==> src/rtl/seg7_pkg.sv <==
// Shared types and constants for the seven-segment scan path.
// Glyph table is stored active-high; seg_polarity() maps it to the board polarity.
package seg7_pkg;

    typedef enum logic {
        BLANK,
        SHOW
    } scan_state_e;

    // Bit order {g,f,e,d,c,b,a}, 1 = segment lit.
    localparam logic [6:0] SEG7_HEX [16] = '{
        7'h3F, 7'h06, 7'h5B, 7'h4F, 7'h66, 7'h6D, 7'h7D, 7'h07,
        7'h7F, 7'h6F, 7'h77, 7'h7C, 7'h39, 7'h5E, 7'h79, 7'h71
    };

    function automatic logic [6:0] seg_polarity(input logic [6:0] segs_hi,
                                                input logic       active_low);
        return active_low ? ~segs_hi : segs_hi;
    endfunction

endpackage

==> src/rtl/hex_to_seg7.sv <==
// Combinational hex nibble to active-high seven-segment glyph.
module hex_to_seg7
    import seg7_pkg::*;
(
    input  logic [3:0] nibble,
    output logic [6:0] seg_hi
);

    always_comb begin
        seg_hi = SEG7_HEX[nibble];
    end

endmodule

==> src/rtl/seven_seg_scan_mux.sv <==
// Time-multiplexed NUM_DIGITS seven-segment driver with frame-coherent shadow data
// and inter-digit blanking. Optional macro LEADING_ZERO_BLANK_EN blanks leading zeros.
module seven_seg_scan_mux
    import seg7_pkg::*;
#(
    parameter int unsigned NUM_DIGITS     = 8,
    parameter int unsigned REFRESH_DIV    = 100000,
    parameter int unsigned BLANK_CYCLES   = 1000,
    parameter logic        SEG_ACTIVE_LOW = 1'b1
) (
    input  logic                      clk,
    input  logic                      rst,
    input  logic [4*NUM_DIGITS-1:0]   data_in,
    input  logic                      load,
    input  logic [NUM_DIGITS-1:0]     dp_in,
    output logic [6:0]                seg,
    output logic                      dp,
    output logic [NUM_DIGITS-1:0]     an,
    output logic                      frame_done
);

    localparam int unsigned DW    = 4 * NUM_DIGITS;
    localparam int unsigned IDX_W = (NUM_DIGITS > 1) ? $clog2(NUM_DIGITS) : 1;
    localparam int unsigned MAXC  = (REFRESH_DIV > BLANK_CYCLES) ? REFRESH_DIV : BLANK_CYCLES;
    localparam int unsigned PRE_W = $clog2(MAXC);

    localparam logic [PRE_W-1:0]      BLANK_LAST = PRE_W'(BLANK_CYCLES - 1);
    localparam logic [PRE_W-1:0]      SHOW_LAST  = PRE_W'(REFRESH_DIV - 1);
    localparam logic [IDX_W-1:0]      IDX_LAST   = IDX_W'(NUM_DIGITS - 1);
    localparam logic [6:0]            SEG_OFF    = seg_polarity(7'h00, SEG_ACTIVE_LOW);
    localparam logic                  DP_OFF     = SEG_ACTIVE_LOW;
    localparam logic [NUM_DIGITS-1:0] AN_OFF     = {NUM_DIGITS{SEG_ACTIVE_LOW}};

    scan_state_e            state_q, state_d;
    logic [PRE_W-1:0]       presc_q, presc_d;
    logic [IDX_W-1:0]       idx_q, idx_d;
    logic [DW-1:0]          pend_data_q, pend_data_d;
    logic [NUM_DIGITS-1:0]  pend_dp_q, pend_dp_d;
    logic [DW-1:0]          shadow_data_q, shadow_data_d;
    logic [NUM_DIGITS-1:0]  shadow_dp_q, shadow_dp_d;
    logic [6:0]             seg_q, seg_d;
    logic                   dp_q, dp_d;
    logic [NUM_DIGITS-1:0]  an_q, an_d;
    logic                   frame_end;
    logic [3:0]             cur_nibble;
    logic [6:0]             cur_seg_hi;
    logic                   digit_blank;

    always_comb begin
        state_d   = state_q;
        presc_d   = presc_q + PRE_W'(1);
        idx_d     = idx_q;
        frame_end = 1'b0;
        unique case (state_q)
            BLANK: begin
                if (presc_q == BLANK_LAST) begin
                    state_d = SHOW;
                    presc_d = '0;
                end
            end
            SHOW: begin
                if (presc_q == SHOW_LAST) begin
                    state_d   = BLANK;
                    presc_d   = '0;
                    frame_end = (idx_q == IDX_LAST);
                    idx_d     = (idx_q == IDX_LAST) ? '0 : idx_q + IDX_W'(1);
                end
            end
            default: begin
                state_d = BLANK;
                presc_d = '0;
            end
        endcase
    end

    // pend_*_d already folds in a coincident load, so frame end picks up fresh data directly.
    always_comb begin
        pend_data_d   = load ? data_in : pend_data_q;
        pend_dp_d     = load ? dp_in   : pend_dp_q;
        shadow_data_d = frame_end ? pend_data_d : shadow_data_q;
        shadow_dp_d   = frame_end ? pend_dp_d   : shadow_dp_q;
    end

`ifdef LEADING_ZERO_BLANK_EN
    logic [NUM_DIGITS-1:0] blank_q, blank_d;

    // Digits above the most-significant non-zero nibble; digit 0 is never blanked.
    function automatic logic [NUM_DIGITS-1:0] lz_mask(input logic [DW-1:0] v);
        logic [NUM_DIGITS-1:0] m;
        logic                  seen;
        m    = '0;
        seen = 1'b0;
        for (int unsigned i = NUM_DIGITS - 1; i >= 1; i--) begin
            seen = seen | (v[4*i +: 4] != 4'h0);
            m[i] = ~seen;
        end
        return m;
    endfunction

    always_comb begin
        blank_d     = frame_end ? lz_mask(shadow_data_d) : blank_q;
        digit_blank = blank_q[idx_q];
    end

    always_ff @(posedge clk or posedge rst) begin
        if (rst) begin
            blank_q <= ~NUM_DIGITS'(1);
        end else begin
            blank_q <= blank_d;
        end
    end
`else
    always_comb begin
        digit_blank = 1'b0;
    end
`endif

    always_comb begin
        cur_nibble = shadow_data_q[{idx_q, 2'b00} +: 4];
    end

    hex_to_seg7 u_dec (
        .nibble (cur_nibble),
        .seg_hi (cur_seg_hi)
    );

    always_comb begin
        seg_d = SEG_OFF;
        dp_d  = DP_OFF;
        an_d  = AN_OFF;
        if (state_q == SHOW) begin
            seg_d = seg_polarity(digit_blank ? 7'h00 : cur_seg_hi, SEG_ACTIVE_LOW);
            dp_d  = shadow_dp_q[idx_q] ^ SEG_ACTIVE_LOW;
            an_d  = (NUM_DIGITS'(1) << idx_q) ^ AN_OFF;
        end
    end

    always_ff @(posedge clk or posedge rst) begin
        if (rst) begin
            state_q       <= BLANK;
            presc_q       <= '0;
            idx_q         <= '0;
            pend_data_q   <= '0;
            pend_dp_q     <= '0;
            shadow_data_q <= '0;
            shadow_dp_q   <= '0;
            seg_q         <= SEG_OFF;
            dp_q          <= DP_OFF;
            an_q          <= AN_OFF;
        end else begin
            state_q       <= state_d;
            presc_q       <= presc_d;
            idx_q         <= idx_d;
            pend_data_q   <= pend_data_d;
            pend_dp_q     <= pend_dp_d;
            shadow_data_q <= shadow_data_d;
            shadow_dp_q   <= shadow_dp_d;
            seg_q         <= seg_d;
            dp_q          <= dp_d;
            an_q          <= an_d;
        end
    end

    assign seg        = seg_q;
    assign dp         = dp_q;
    assign an         = an_q;
    assign frame_done = frame_end;

endmodule
==> config.mk <==
export PLATFORM = ihp-sg13g2
export DESIGN_NAME = seven_seg_scan_mux
export DESIGN_NICKNAME = d
export VERILOG_FILES = /design/src/rtl/seg7_pkg.sv /design/src/rtl/hex_to_seg7.sv /design/src/rtl/seven_seg_scan_mux.sv
export SDC_FILE = /design/constraint.sdc
export NUM_CORES = 1
export LEC_CHECK = 0
export BUFFER_PORTS_ARGS = -buffer_cell sg13g2_buf_2
export CAP_MARGIN = 20
export CORE_MARGIN = 22
export CORE_UTILIZATION = 40
export DETAILED_ROUTE_END_ITERATION = 8
export PLACE_DENSITY_LB_ADDON = 0.25
export SKIP_CTS_REPAIR_TIMING = 1
export SYNTH_ARGS = -nofsm -noshare
export SYNTH_HDL_FRONTEND = slang
export SYNTH_SLANG_ARGS = --single-unit
==> constraint.sdc <==
create_clock -name clk -period 4.65 [get_ports clk]
set_clock_uncertainty 0.05 [all_clocks]
set_input_delay 0.2325 -clock clk [delete_from_list [all_inputs] [get_ports clk]]
set_output_delay 0.2325 -clock clk [all_outputs]
set_load 0.02 [all_outputs]
Word-level counts from Yosys, hierarchy flattened
Memory sizes are Yosys's and may differ from the RTL's. Cells that the tools add are included.

Flip-flop bits (word level): 117. Bits in read-only memories: 112. Output and inout bits: 17. Logic and storage cells: 44. Memories kept: 1.

Memory list: (no name shown) (words 16, bits a word 7, rd ports 1, clocked after memory_dff 0, write ports 0, RTL line hex_to_seg7.sv:10) `seg_hi = SEG7_HEX[nibble];`.

$add $sub $neg: 2. Magnitude comparators: 2. Equality and inequality tests: 3. Shift-type cells: 2. Mux-type cells: 18. Bitwise logic cells: 5. Reductions and logical operators: 1.

Operator list (number): two-way mux 17 bit (2); case mux 17 bit (2 select lines) (1); two-way mux 32 bit (1); variable part select 32 x 6 -> 4 bit (1); two-way mux 7 bit (3); adder 17 x 1 -> 17 bit, second input constant (1); == test 17 x 10 -> 1 bit, second input constant (1); == test 17 bit, second input constant (1); two-way mux 8 bit (2); NOT 8 bit (1); left shift 1 x 3 -> 8 bit, first input constant (1); NOT 7 bit (1); two-way mux 1 bit (6); >= comparator 5 bit, second input constant (1); NOT 4 -> 5 bit (1); < comparator 3 x 4 -> 1 bit, second input constant (1); adder 3 x 1 -> 3 bit, second input constant (1); binary-select mux 1 bit (select 3 bit) (1); == test 3 bit, second input constant (1); two-way mux 3 bit (1); NOT 1 bit (2); case mux 1 bit (2 select lines) (1); AND reduction 2 bit (1).

Longest topological paths before layout
Gate-level depths: netlist of run 1.

Word-level depth: 7. Depth in mapped cells: 9.

Modules after synthesis
A second synthesis of run 1 with hierarchy kept.

Cell total of the unflattened synthesis: 380. Area total of the unflattened synthesis: 9318.6 um^2.

By module, submodules not included: seven_seg_scan_mux (times used 1, cells each 345, area an instance 8957.7 um^2, seq. area each 5731.7 um^2); hex_to_seg7 (times used 1, cells each 35, area an instance 361.0 um^2, seq. area each 0.0 um^2).

Least setup slack after synthesis of run 1
OpenSTA, ideal clock, no wires.

Kind: reg-to-reg. From: register idx_q[0]. To: register seg_q[6], in the netlist seg[6]. Data arrival time: 1.063 ns. Required time: 4.483 ns. Path slack: 3.420 ns. Stages on the path, launching flop included: 9. Clock period less this slack: 1.230 ns. Cells stage by stage: dfrbpq_1 -> buf_8 -> mux4_1 -> mux2_1 -> buf_4 -> nor2b_1 -> and3_1 -> o21ai_1 -> and3_1.

Longest elaborated chain between the ends: 7.

Ends and longest elaborated chain: start, declared (RTL line seven_seg_scan_mux.sv:36) `logic [IDX_W-1:0] idx_q, idx_d;`; start signal, assigned (RTL line seven_seg_scan_mux.sv:153) `idx_q <= idx_d;`; variable part select 32 x 6 -> 4 bit (RTL line seven_seg_scan_mux.sv:119) `cur_nibble = shadow_data_q[{idx_q, 2'b00} +: 4];`; NOT 4 -> 5 bit (implied by the code) (RTL line hex_to_seg7.sv:10); memory (16 x 7 bit); two-way mux 7 bit (implied by the code) (2 in series) (RTL line hex_to_seg7.sv:10); NOT 7 bit (RTL line seg7_pkg.sv:18) `return active_low ? ~segs_hi : segs_hi;`; two-way mux 7 bit (RTL line seven_seg_scan_mux.sv:131) `if (state_q == SHOW) begin`; end signal, assigned (RTL line seven_seg_scan_mux.sv:158) `seg_q <= seg_d;`; end, declared (RTL line seven_seg_scan_mux.sv:41) `logic [6:0] seg_q, seg_d;`.

No other way between the ends. The select of a mux whose other input is x is not followed. A chain may end at the register's enable or synchronous reset.

Worst setup path after layout of run 1
From: register presc_q[0]. To: register shadow_data_q[2].

Longest elaborated chain between the ends: 3.

Ends and longest elaborated chain: start, declared (RTL line seven_seg_scan_mux.sv:35) `logic [PRE_W-1:0] presc_q, presc_d;`; start signal, assigned (RTL line seven_seg_scan_mux.sv:152) `presc_q <= presc_d;`; == test 17 bit (RTL line seven_seg_scan_mux.sv:62) `if (presc_q == SHOW_LAST) begin`; two-way mux 1 bit (RTL line seven_seg_scan_mux.sv:62); two-way mux 1 bit (RTL line seven_seg_scan_mux.sv:54) `unique case (state_q)`; end signal, assigned (RTL line seven_seg_scan_mux.sv:156) `shadow_data_q <= shadow_data_d;`; end, declared (RTL line seven_seg_scan_mux.sv:39) `logic [DW-1:0] shadow_data_q, shadow_data_d;`.

No other way between the ends.

==> results of run 1 <==
per-layer routing:
layer,global-route usage,routed length (um),share of wire,up-vias
Metal1,-,-,-,1688
Metal2,0.1251,7717,0.51,1446
Metal3,0.09639,7347,0.49,11
Metal4,0,25,0.0017,0
Metal5,0,0,0,-
layout by cell type, fill, tap and decap left out, drive strengths merged:
cell type	instances
a221oi	3
and3	3
nand3	9
nor2	22
inv	35
mux4	8
a22oi	1
and2	2
buf	144
o21ai	8
nor2b	3
a21o	1
mux2	88
dfrbpq	117
nand2b	5
nand4	3
nor3	5
or4	2
or2	7
a21oi	6
nor4	4
xnor2	10
xor2	10
nand3b	2
nand2	20
Yosys cell counts (3+ instances only):
library cell / number / area [um2]
dfrbpq_1: 117 / 5732
mux2_1: 87 / 1579
nand3_1: 9 / 81.65
nor2_1: 21 / 152.4
nor2b_1: 3 / 27.22
buf_2: 3 / 27.22
or2_1: 7 / 63.50
xnor2_1: 10 / 145.2
nand2b_1: 5 / 45.36
nand2_1: 18 / 130.6
nand4_1: 3 / 32.66
buf_4: 10 / 145.2
a221oi_1: 3 / 43.55
buf_1: 5 / 36.29
mux4_1: 8 / 304.8
a21oi_1: 6 / 54.43
inv_1: 22 / 119.8
o21ai_1: 8 / 72.58
buf_8: 3 / 70.76
xor2_1: 10 / 145.2
nor3_1: 4 / 36.29
nor4_1: 3 / 32.66
flip-flops by register name, summed over array words and instances (netlist names), 3 cells and up:
| signal | flops |
|---|---|
| shadow_dp_q | 8 |
| pend_data_q | 32 |
| idx_q | 3 |
| seg | 7 |
| an | 8 |
| shadow_data_q | 32 |
| pend_dp_q | 8 |
| presc_q | 17 |
layout make-up:
type                    count  share of cell area
flip-flops and latches    117              0.5028
multi-input cells         222              0.2784
clock buffers              49              0.1319
clock inverters            11            0.005252
inverters                  24             0.01178
repair buffers             95             0.06987
worst max-delay path: cells and delay by family, from the launching register on:
kind	cells	cell delay [ns]
buf+inv	3	0.58
flops	1	0.21
mux	1	0.17
simple gates	4	0.71
kinds of logic (layout without fill, tap and decap cells):
logic type,count (synthesis),in the layout
muxes,96,96
and+or+nand+nor,87,87
xor gates and xnor gates,20,20
DFF,117,117
buffers and inverters,45,179
AOI/OAI and AO/OA,19,19
power by group through the flow:
stage | combinational [W] | sequential [W] | clock [W]
after detailed placement | 0.0000901 | 0.00143 | 0
after global placement | 0.0000899 | 0.00143 | 0
after CTS | 0.0000915 | 0.00142 | 0.00143
after floorplan | 0.0000613 | 0.00143 | 0
after global routing | 0.0000995 | 0.00142 | 0.00149
final | 0.0000896 | 0.00142 | 0.00142
stage by stage:
stage	setup WS (ns)	hold slack, ns	area (um2)	cells	util
2_1_floorplan	2.154	0.2089	9319	384	-
3_3_place_gp	2.860	0.2246	9836	458	0.4275
3_5_place_dp	2.793	0.2294	9836	458	0.4275
4_1_cts	2.766	0.01394	11400	518	0.4955
5_1_grt	2.633	0.003986	11400	518	0.4955
6_report	2.817	0.02781	11400	518	0.4955
worst paths after layout:
path	from	endpoint	slack, ns	depth (start not counted)
worst min-delay path	data_in[27]	pend_data_q[27]	0.03	2
min in group asynchronous	rst	shadow_dp_q[7]	0.19	2
worst max-delay path	presc_q[0]	shadow_data_q[2]	2.82	8
worst min register to register	presc_q[0]	presc_q[0]	0.23	1
max in group asynchronous	rst	seg[1]	3.27	7
worst max register to register	presc_q[0]	shadow_data_q[2]	2.82	8
==> flow_metrics.env, run 1 <==
export IMPL_outcome="complete, but fails checks"
export IMPL_violations="fanout limit"
export IMPL_setup_violations=0
export IMPL_multiInputGateArea_um2=3173
export IMPL_leakagePower_nw=811.8
export IMPL_synth_top_flop_cell="dfrbpq_1"
export IMPL_rsz0062_at_grt="false"
export IMPL_fin_nets=552
export IMPL_cts_tree="done"
export IMPL_fp_coreArea_um2=23010
export IMPL_start_util=0.4050
export IMPL_critPathKind="flop to flop"
export IMPL_h_tree_depth=5
export IMPL_dr_pass1_iters=4
export IMPL_synth_comb_area_leader="multiplexers"
export IMPL_clkPwrFrac=0.484
export IMPL_grt_pass1_vias=3598
export IMPL_relSlewSlack=0.8170
export IMPL_path_common_cell="buf_1"
export IMPL_synth_compound_area_share=0.02083
export IMPL_area_growth_syn_to_layout_pct=22.33
export IMPL_ys_types=36
export IMPL_syn_area_um2=9319
export IMPL_total_power_w=0.002923
export IMPL_numCtsBuffers=49
export IMPL_synth_xor_area_share=0.03115
export IMPL_rows=40
export IMPL_grt_pass1_wl_um=23990
export IMPL_fin_crit_sh=0.3941
export IMPL_slew_violations=0
export IMPL_path_clk_slew_ns=0.02
export IMPL_die_area_um2=38670
export IMPL_dp_hpwl_um=11080
export IMPL_drt_iter0_drc=89
export IMPL_pwr_share_comb=0.031
export IMPL_clk_latency_ns=0.36
export IMPL_vias=3145
export IMPL_viasPerCell=6.071
export IMPL_synth_avg_cell_area_um2=24.27
export IMPL_cts_sink_count=117
export IMPL_hold_viol=0
export IMPL_portBuffers=59
export IMPL_cts_root_buf="buf_8"
export IMPL_chipHeight_um=196.6
export IMPL_gr_usage_all_layers=0.05467
export IMPL_cp_slowest_cell="nand3_1"
export IMPL_synth_mux_area_frac=0.2042
export IMPL_p_int_w=0.002478
export IMPL_hp_class="input port to flop"
export IMPL_tns_ns=0
export IMPL_worst_slew_pin_slew_ns=0.4590
export IMPL_synth_seq_cells=117
export IMPL_diodes=0
export IMPL_start_kind="flop"
export IMPL_synth_seq_area_share=0.6151
export IMPL_fillers=1256
export IMPL_drv_fanout=1
export IMPL_slowest_delay_ns=0.24
export IMPL_drt_wl_total_um=15090
export IMPL_ioPinCount=60
export IMPL_cp_end_kind="flop"
export IMPL_final_layout_size_suffix_gt1_frac=0.2278
export IMPL_overflow=0
export IMPL_die_w_um=196.6
export IMPL_drc_errors=0
export IMPL_routabilityCongestion=0.5174
export IMPL_antenna_found_initial=0
export IMPL_power_density_nw_per_um2=256.4
export IMPL_grt_max_degree=17
export IMPL_fmax_ghz=0.5456
export IMPL_drv_cap=0
export IMPL_seq_power_share=0.485
export IMPL_p_sw_frac=0.1520
export IMPL_synth_simple_area_share=0.08431
export IMPL_wl_per_cell_um=29.13
export IMPL_layout_min_cycle_time_ns=1.833
export IMPL_regArea_um2=5732
export IMPL_clk_path_buf_depth=3
export IMPL_yosysWarnings=1
export IMPL_tapCellCount=0
export IMPL_cp_required_ns=4.84
export IMPL_p_sw_w=0.0004442
export IMPL_crit_path_cell_trace="nand3_1 -> or2_1 -> nor3_1 -> nand2_2 -> buf_1 -> buf_1 -> buf_1 -> mux2_1"
export IMPL_synth_net_count=427
export IMPL_cp_max_fo=8
export IMPL_synth_cells=384
export IMPL_critPathArrivalTime_ns=2.02
export IMPL_ant_nets=0
export IMPL_irDropWorstVdd_mv=2.528
Note: power is estimated with default switching activity, not from simulation.
==> run 2, diff against run 1 <==
==> constraint.sdc (replaced) <==
create_clock -name clk -period 1.9 [get_ports clk]
set_clock_uncertainty 0.05 [all_clocks]
set_input_delay 0.095 -clock clk [delete_from_list [all_inputs] [get_ports clk]]
set_output_delay 0.095 -clock clk [all_outputs]
set_load 0.02 [all_outputs]
==> run 2 against run 1 <==
Against the previous run:
- critical path type unchanged
- non-clock buffer count rose by 46
- cell area increased by 6.4%
- worst setup slack lost 2.4 ns
- the run ends with hold timing, fanout limit unresolved
==> flow_metrics.env, run 2 (synthesized netlist as in run 1, its figures left out) <==
export IMPL_cp_max_fo=8
export IMPL_drv_fanout=1
export IMPL_ioPinCount=60
export IMPL_cts_root_buf="buf_8"
export IMPL_final_cell_mix="dfrbpq_1, mux2_1, buf_2"
export IMPL_h_tree_depth=5
export IMPL_numCtsBuffers=49
export IMPL_grt_pass1_vias=3660
export IMPL_clk_path_buf_depth=3
export IMPL_critPathArrivalTime_ns=1.67
export IMPL_tns_ns=0
export IMPL_reg2reg_setup_slack_ns=0.42
export IMPL_dr_pass1_iters=4
export IMPL_diodes=0
export IMPL_hold_viol=1
export IMPL_mostFrequentLayoutCell="dfrbpq_1"
export IMPL_chipHeight_um=196.6
export IMPL_viasPerCell=5.821
export IMPL_final_area_um2=12130
export IMPL_drc_errors=0
export IMPL_clk_latency_ns=0.36
export IMPL_finalHoldWorstSlack_ns=-0.002034
export IMPL_vias=3283
export IMPL_routabilityCongestion=0.5134
export IMPL_violations="hold timing, fanout limit"
export IMPL_tapCellCount=0
export IMPL_critPathKind="flop to flop"
export IMPL_irDropWorstVdd_mv=8.066
export IMPL_final_layout_size_suffix_gt1_frac=0.2234
export IMPL_fin_nets=598
export IMPL_setup_violations=0
export IMPL_cp_end_kind="flop"
export IMPL_largest_registers="pend_data_q x32, shadow_data_q x32, presc_q x17"
export IMPL_overflow=0
export IMPL_start_util=0.4050
export IMPL_die_w_um=196.6
export IMPL_drv_cap=0
export IMPL_cp_required_ns=2.09
export IMPL_fin_crit_sh=0.7778
export IMPL_slew_violations=0
export IMPL_die_area_um2=38670
export IMPL_worst_slew_pin_slew_ns=0.5228
export IMPL_relSlewSlack=0.7915
export IMPL_route_metal3_wl_um=7178
export IMPL_portBuffers=59
export IMPL_rows=40
export IMPL_gr_usage_all_layers=0.05387
export IMPL_rsz0062_at_grt="false"
export IMPL_cts_tree="done"
export IMPL_layout_min_cycle_time_ns=1.478
export IMPL_route_metal4_wl_um=97
export IMPL_fmax_ghz=0.6767
export IMPL_wl_per_cell_um=26.67
export IMPL_area_growth_syn_to_layout_pct=30.16
export IMPL_grt_pass1_wl_um=23880
export IMPL_leakagePower_nw=791.2
export IMPL_drt_iter0_drc=89
export IMPL_path_clk_slew_ns=0.02
export IMPL_cts_sink_count=117
export IMPL_drt_wl_total_um=15040
export IMPL_ant_nets=0
export IMPL_fp_coreArea_um2=23010
export IMPL_outcome="complete, but fails checks"
export IMPL_power_density_nw_per_um2=594.0
export IMPL_start_kind="flop"
export IMPL_dp_hpwl_um=11100
export IMPL_grt_max_degree=17
export IMPL_hp_class="input port to flop"
export IMPL_wl_metal2_um=7762
export IMPL_antenna_found_initial=0
export IMPL_dpl_cell_area_um2=9879
==> run 2: changes by cell type in the layout (fill, tap and decap cells not counted) <==
cell	change
buf_2	+7
dlygate4sd3_1	+42
buf_1	-3
inv_2	+1
inv_1	-1
==> run 2: area by class of cell <==
| class | count | area (um2) |
|---|---|---|
| repair buffers | 141 | 1524 |
| clock inverters | 11 | 59.88 |
| clock buffers | 49 | 1504 |
| fillers | 1183 | 10880 |
| multi-input cells | 222 | 3173 |
| inverters | 24 | 136.1 |
| flip-flops and latches | 117 | 5732 |
==> run 2: final timing paths <==
kind,from,to,cells after the start
hold / removal,load,pend_data_q[17],2
setup reg to reg,idx_q[0],shadow_data_q[29],7
max in group asynchronous,rst,shadow_data_q[13],6
setup / recovery,idx_q[0],shadow_data_q[29],7
hold reg to reg,presc_q[0],presc_q[0],1
min in group asynchronous,rst,shadow_data_q[1],3
==> run 2: report_power, final <==
part / switching [W] / internal [W]
clock: 0.000952 / 0.00251
sequential: 0.0000284 / 0.00344
combinational: 0.000110 / 0.000165
==> run 2: stage by stage <==
| step | hold WS, ns | power, W | utilization | setup WS (ns) | instances |
|---|---|---|---|---|---|
| 2_1_floorplan | 0.1863 | 0.003636 | - | 0.5214 | 384 |
| 3_3_place_gp | 0.2186 | 0.003714 | 0.4294 | 0.4328 | 462 |
| 3_5_place_dp | 0.2273 | 0.003718 | 0.4294 | 0.4062 | 462 |
| 4_1_cts | -0.1208 | 0.007194 | 0.4974 | 0.3918 | 522 |
| 5_1_grt | 0.001821 | 0.007386 | 0.5272 | 0.2575 | 564 |
| 6_report | -0.002034 | 0.007204 | 0.5272 | 0.4223 | 564 |
==> run 2: worst max-delay path, stage by stage (launching register included) <==
cell and delay [ns]:
dfrbpq_1 0.17, buf_1 0.22, nand2_1 0.15, nor2_1 0.16, nand2_2 0.09, buf_2 0.14, buf_1 0.20, mux2_1 0.17
==> run 2: routing by layer <==
metal / track usage / share of wire / vias up
Metal5: 0 / 0.00020 / -
Metal4: 0 / 0.0064 / 2
Metal3: 0.09381 / 0.48 / 23
Metal2: 0.1248 / 0.52 / 1482
Metal1: - / - / 1776
==> run 3, diff against run 2 <==
--- a/config.mk
+++ b/config.mk
@@ -5,6 +5,7 @@
 export SDC_FILE = /design/constraint.sdc
 export NUM_CORES = 1
 export LEC_CHECK = 0
+export ABC_AREA = 1
 export BUFFER_PORTS_ARGS = -buffer_cell sg13g2_buf_2
 export CAP_MARGIN = 20
 export CORE_MARGIN = 22
==> constraint.sdc (replaced) <==
create_clock -name clk -period 1.3 [get_ports clk]
set_clock_uncertainty 0.05 [all_clocks]
set_input_delay 0.065 -clock clk [delete_from_list [all_inputs] [get_ports clk]]
set_output_delay 0.065 -clock clk [all_outputs]
set_load 0.02 [all_outputs]
==> run 3 against run 2 <==
Against the previous run:
- the run ends with fanout limit, setup timing unresolved
- register-to-register slack lost 0.51 ns
- critical endpoint is now frame_done
- largest cell class unchanged
- cell area grew 15%
- combinational power grew 16%
- critical path depth grew 1
- utilization grew 7.3 points
- synthesized area grew 1.6%
- non-clock buffer count grew 97
- via count grew 43%
- clock-buffer cell count is the same
- hold slack gained 0.23 ns
==> flow_metrics.env, run 3 <==
export IMPL_tns_ns=-1.726
export IMPL_fp_coreArea_um2=23220
export IMPL_synth_top_flop_cell="dfrbpq_1"
export IMPL_cts_sink_count=117
export IMPL_fmax_ghz=0.6524
export IMPL_ioPinCount=60
export IMPL_finalHoldWorstSlack_ns=0.2305
export IMPL_chipHeight_um=197.8
export IMPL_viasPerCell=5.367
export IMPL_layout_min_cycle_time_ns=1.533
export IMPL_critPathArrivalTime_ns=1.42
export IMPL_wl_per_cell_um=22.13
export IMPL_rows=40
export IMPL_yosysWarnings=1
export IMPL_die_area_um2=39140
export IMPL_synth_cells=598
export IMPL_grt_pass1_vias=4618
export IMPL_slew_violations=0
export IMPL_cp_required_ns=1.19
export IMPL_synth_area_leaders="dfrbpq_1, nand2_1, inv_1"
export IMPL_mostFrequentLayoutCell="inv_1"
export IMPL_overflow=0
export IMPL_fin_crit_sh=1.179
export IMPL_die_w_um=197.8
export IMPL_clk_latency_ns=0.37
export IMPL_cp_end_kind="output pin"
export IMPL_synth_net_count=641
export IMPL_violations="fanout limit, setup timing"
export IMPL_largest_registers="pend_data_q x32, shadow_data_q x32, presc_q x17"
export IMPL_drt_iter0_drc=192
export IMPL_start_kind="flop"
export IMPL_h_tree_depth=5
export IMPL_place_inst=739
export IMPL_ys_types=26
export IMPL_syn_area_um2=9468
export IMPL_instances_no_fill=872
export IMPL_cts_tree="done"
export IMPL_cp_max_fo=2
export IMPL_synth_top_cell_area_share=0.6054
export IMPL_path_clk_slew_ns=0.02
export IMPL_rsz0062_at_grt="true"
export IMPL_routabilityCongestion=0.5041
export IMPL_outcome="complete, but fails checks"
export IMPL_start_util=0.4077
export IMPL_diodes=0
export IMPL_synth_seq_cells=117
export IMPL_power_density_nw_per_um2=732.8
export IMPL_dr_pass1_iters=4
export IMPL_drc_errors=0
export IMPL_final_cell_mix="inv_1, dfrbpq_1, nand2_1"
export IMPL_drv_cap=0
export IMPL_synth_common_cells="nand2_1, inv_1, dfrbpq_1"
export IMPL_synth_seq_area_share=0.6054
export IMPL_relSlewSlack=0.9089
export IMPL_hp_class="flop to flop"
export IMPL_portBuffers=59
export IMPL_worst_slew_pin_slew_ns=0.2285
export IMPL_fin_ws_ns=-0.2327
export IMPL_area_growth_syn_to_layout_pct=47.22
export IMPL_numCtsBuffers=49
export IMPL_tapCellCount=0
export IMPL_grt_max_degree=17
export IMPL_final_layout_size_suffix_gt1_frac=0.2615
export IMPL_drt_wl_total_um=19300
export IMPL_grt_pass1_wl_um=28920
export IMPL_dp_hpwl_um=13600
export IMPL_gr_usage_all_layers=0.06350
export IMPL_synth_avg_cell_area_um2=15.83
export IMPL_synth_top_area_cell="dfrbpq_1"
export IMPL_drv_fanout=1
export IMPL_antenna_found_initial=0
export IMPL_critPathKind="flop to output pin"
export IMPL_cts_root_buf="buf_8"
export IMPL_total_power_w=0.01021
export IMPL_leakagePower_nw=707.5
export IMPL_hold_viol=0
export IMPL_setup_violations=51
export IMPL_place_ws_ns=-0.1589
export IMPL_synthMostInstantiatedCell="nand2_1"
export IMPL_clk_path_buf_depth=3
export IMPL_vias=4680
export IMPL_fin_nets=906
export IMPL_irDropWorstVdd_mv=24.87
export IMPL_ant_nets=0
==> run 3: metal layers <==
layer / share of wire / wire, um / track usage
Metal2: 0.56 / 10880 / 0.1620
Metal4: 0.027 / 513 / 0
Metal3: 0.41 / 7901 / 0.09917
Metal5: 0 / 0 / 0
==> run 3: layout make-up <==
cell class	count	area, um2
fill	1186	9286
sequential	117	5744
multi-input combinational	333	3083
timing repair buffer	238	2849
clock buffer	49	1504
inverter	124	698.5
clock inverter	11	59.88
==> run 3: power breakdown <==
part | internal [W] | switching [W]
sequential | 0.00479 | 0.0000181
combinational | 0.000156 | 0.000164
clock | 0.00366 | 0.00142
==> run 3: cells by family after synthesis <==
group                  Yosys count  share of synthesized area
XOR/XNOR                         8                    0.01227
AND/OR/NAND/NOR                208                     0.1767
flip-flops                     117                     0.6054
AO/OA/AOI/OAI                  117                     0.1150
buffers and inverters          148                    0.09065
==> run 3: path summary, 6_finish.rpt <==
kind	startpoint	end	slack (ns)	cells past startpoint
min reg2reg	presc_q[2]	presc_q[2]	0.23	1
min	presc_q[2]	presc_q[2]	0.23	1
max	presc_q[9]	frame_done	-0.23	8
max reg2reg	presc_q[0]	presc_q[16]	-0.09	10
min in group asynchronous	rst	pend_data_q[1]	0.27	3
max in group asynchronous	rst	pend_data_q[18]	0.49	5
==> run 3: through the flow <==
| stage | utilization | area (um2) |
|---|---|---|
| floorplan | - | 9473 |
| global placement | 0.4606 | 10700 |
| detailed placement | 0.4609 | 10710 |
| CTS | 0.5283 | 12270 |
| global route | 0.6002 | 13940 |
| finish | 0.6002 | 13940 |
==> run 3: critical path, cell delays in order (launching register included) <==
cell and delay [ns]:
dfrbpq_2 0.18, inv_2 0.03, nor3_2 0.08, buf_1 0.10
nand3_1 0.09, nor3_2 0.09, nand4_1 0.18, nor3_2 0.17
buf_2 0.14
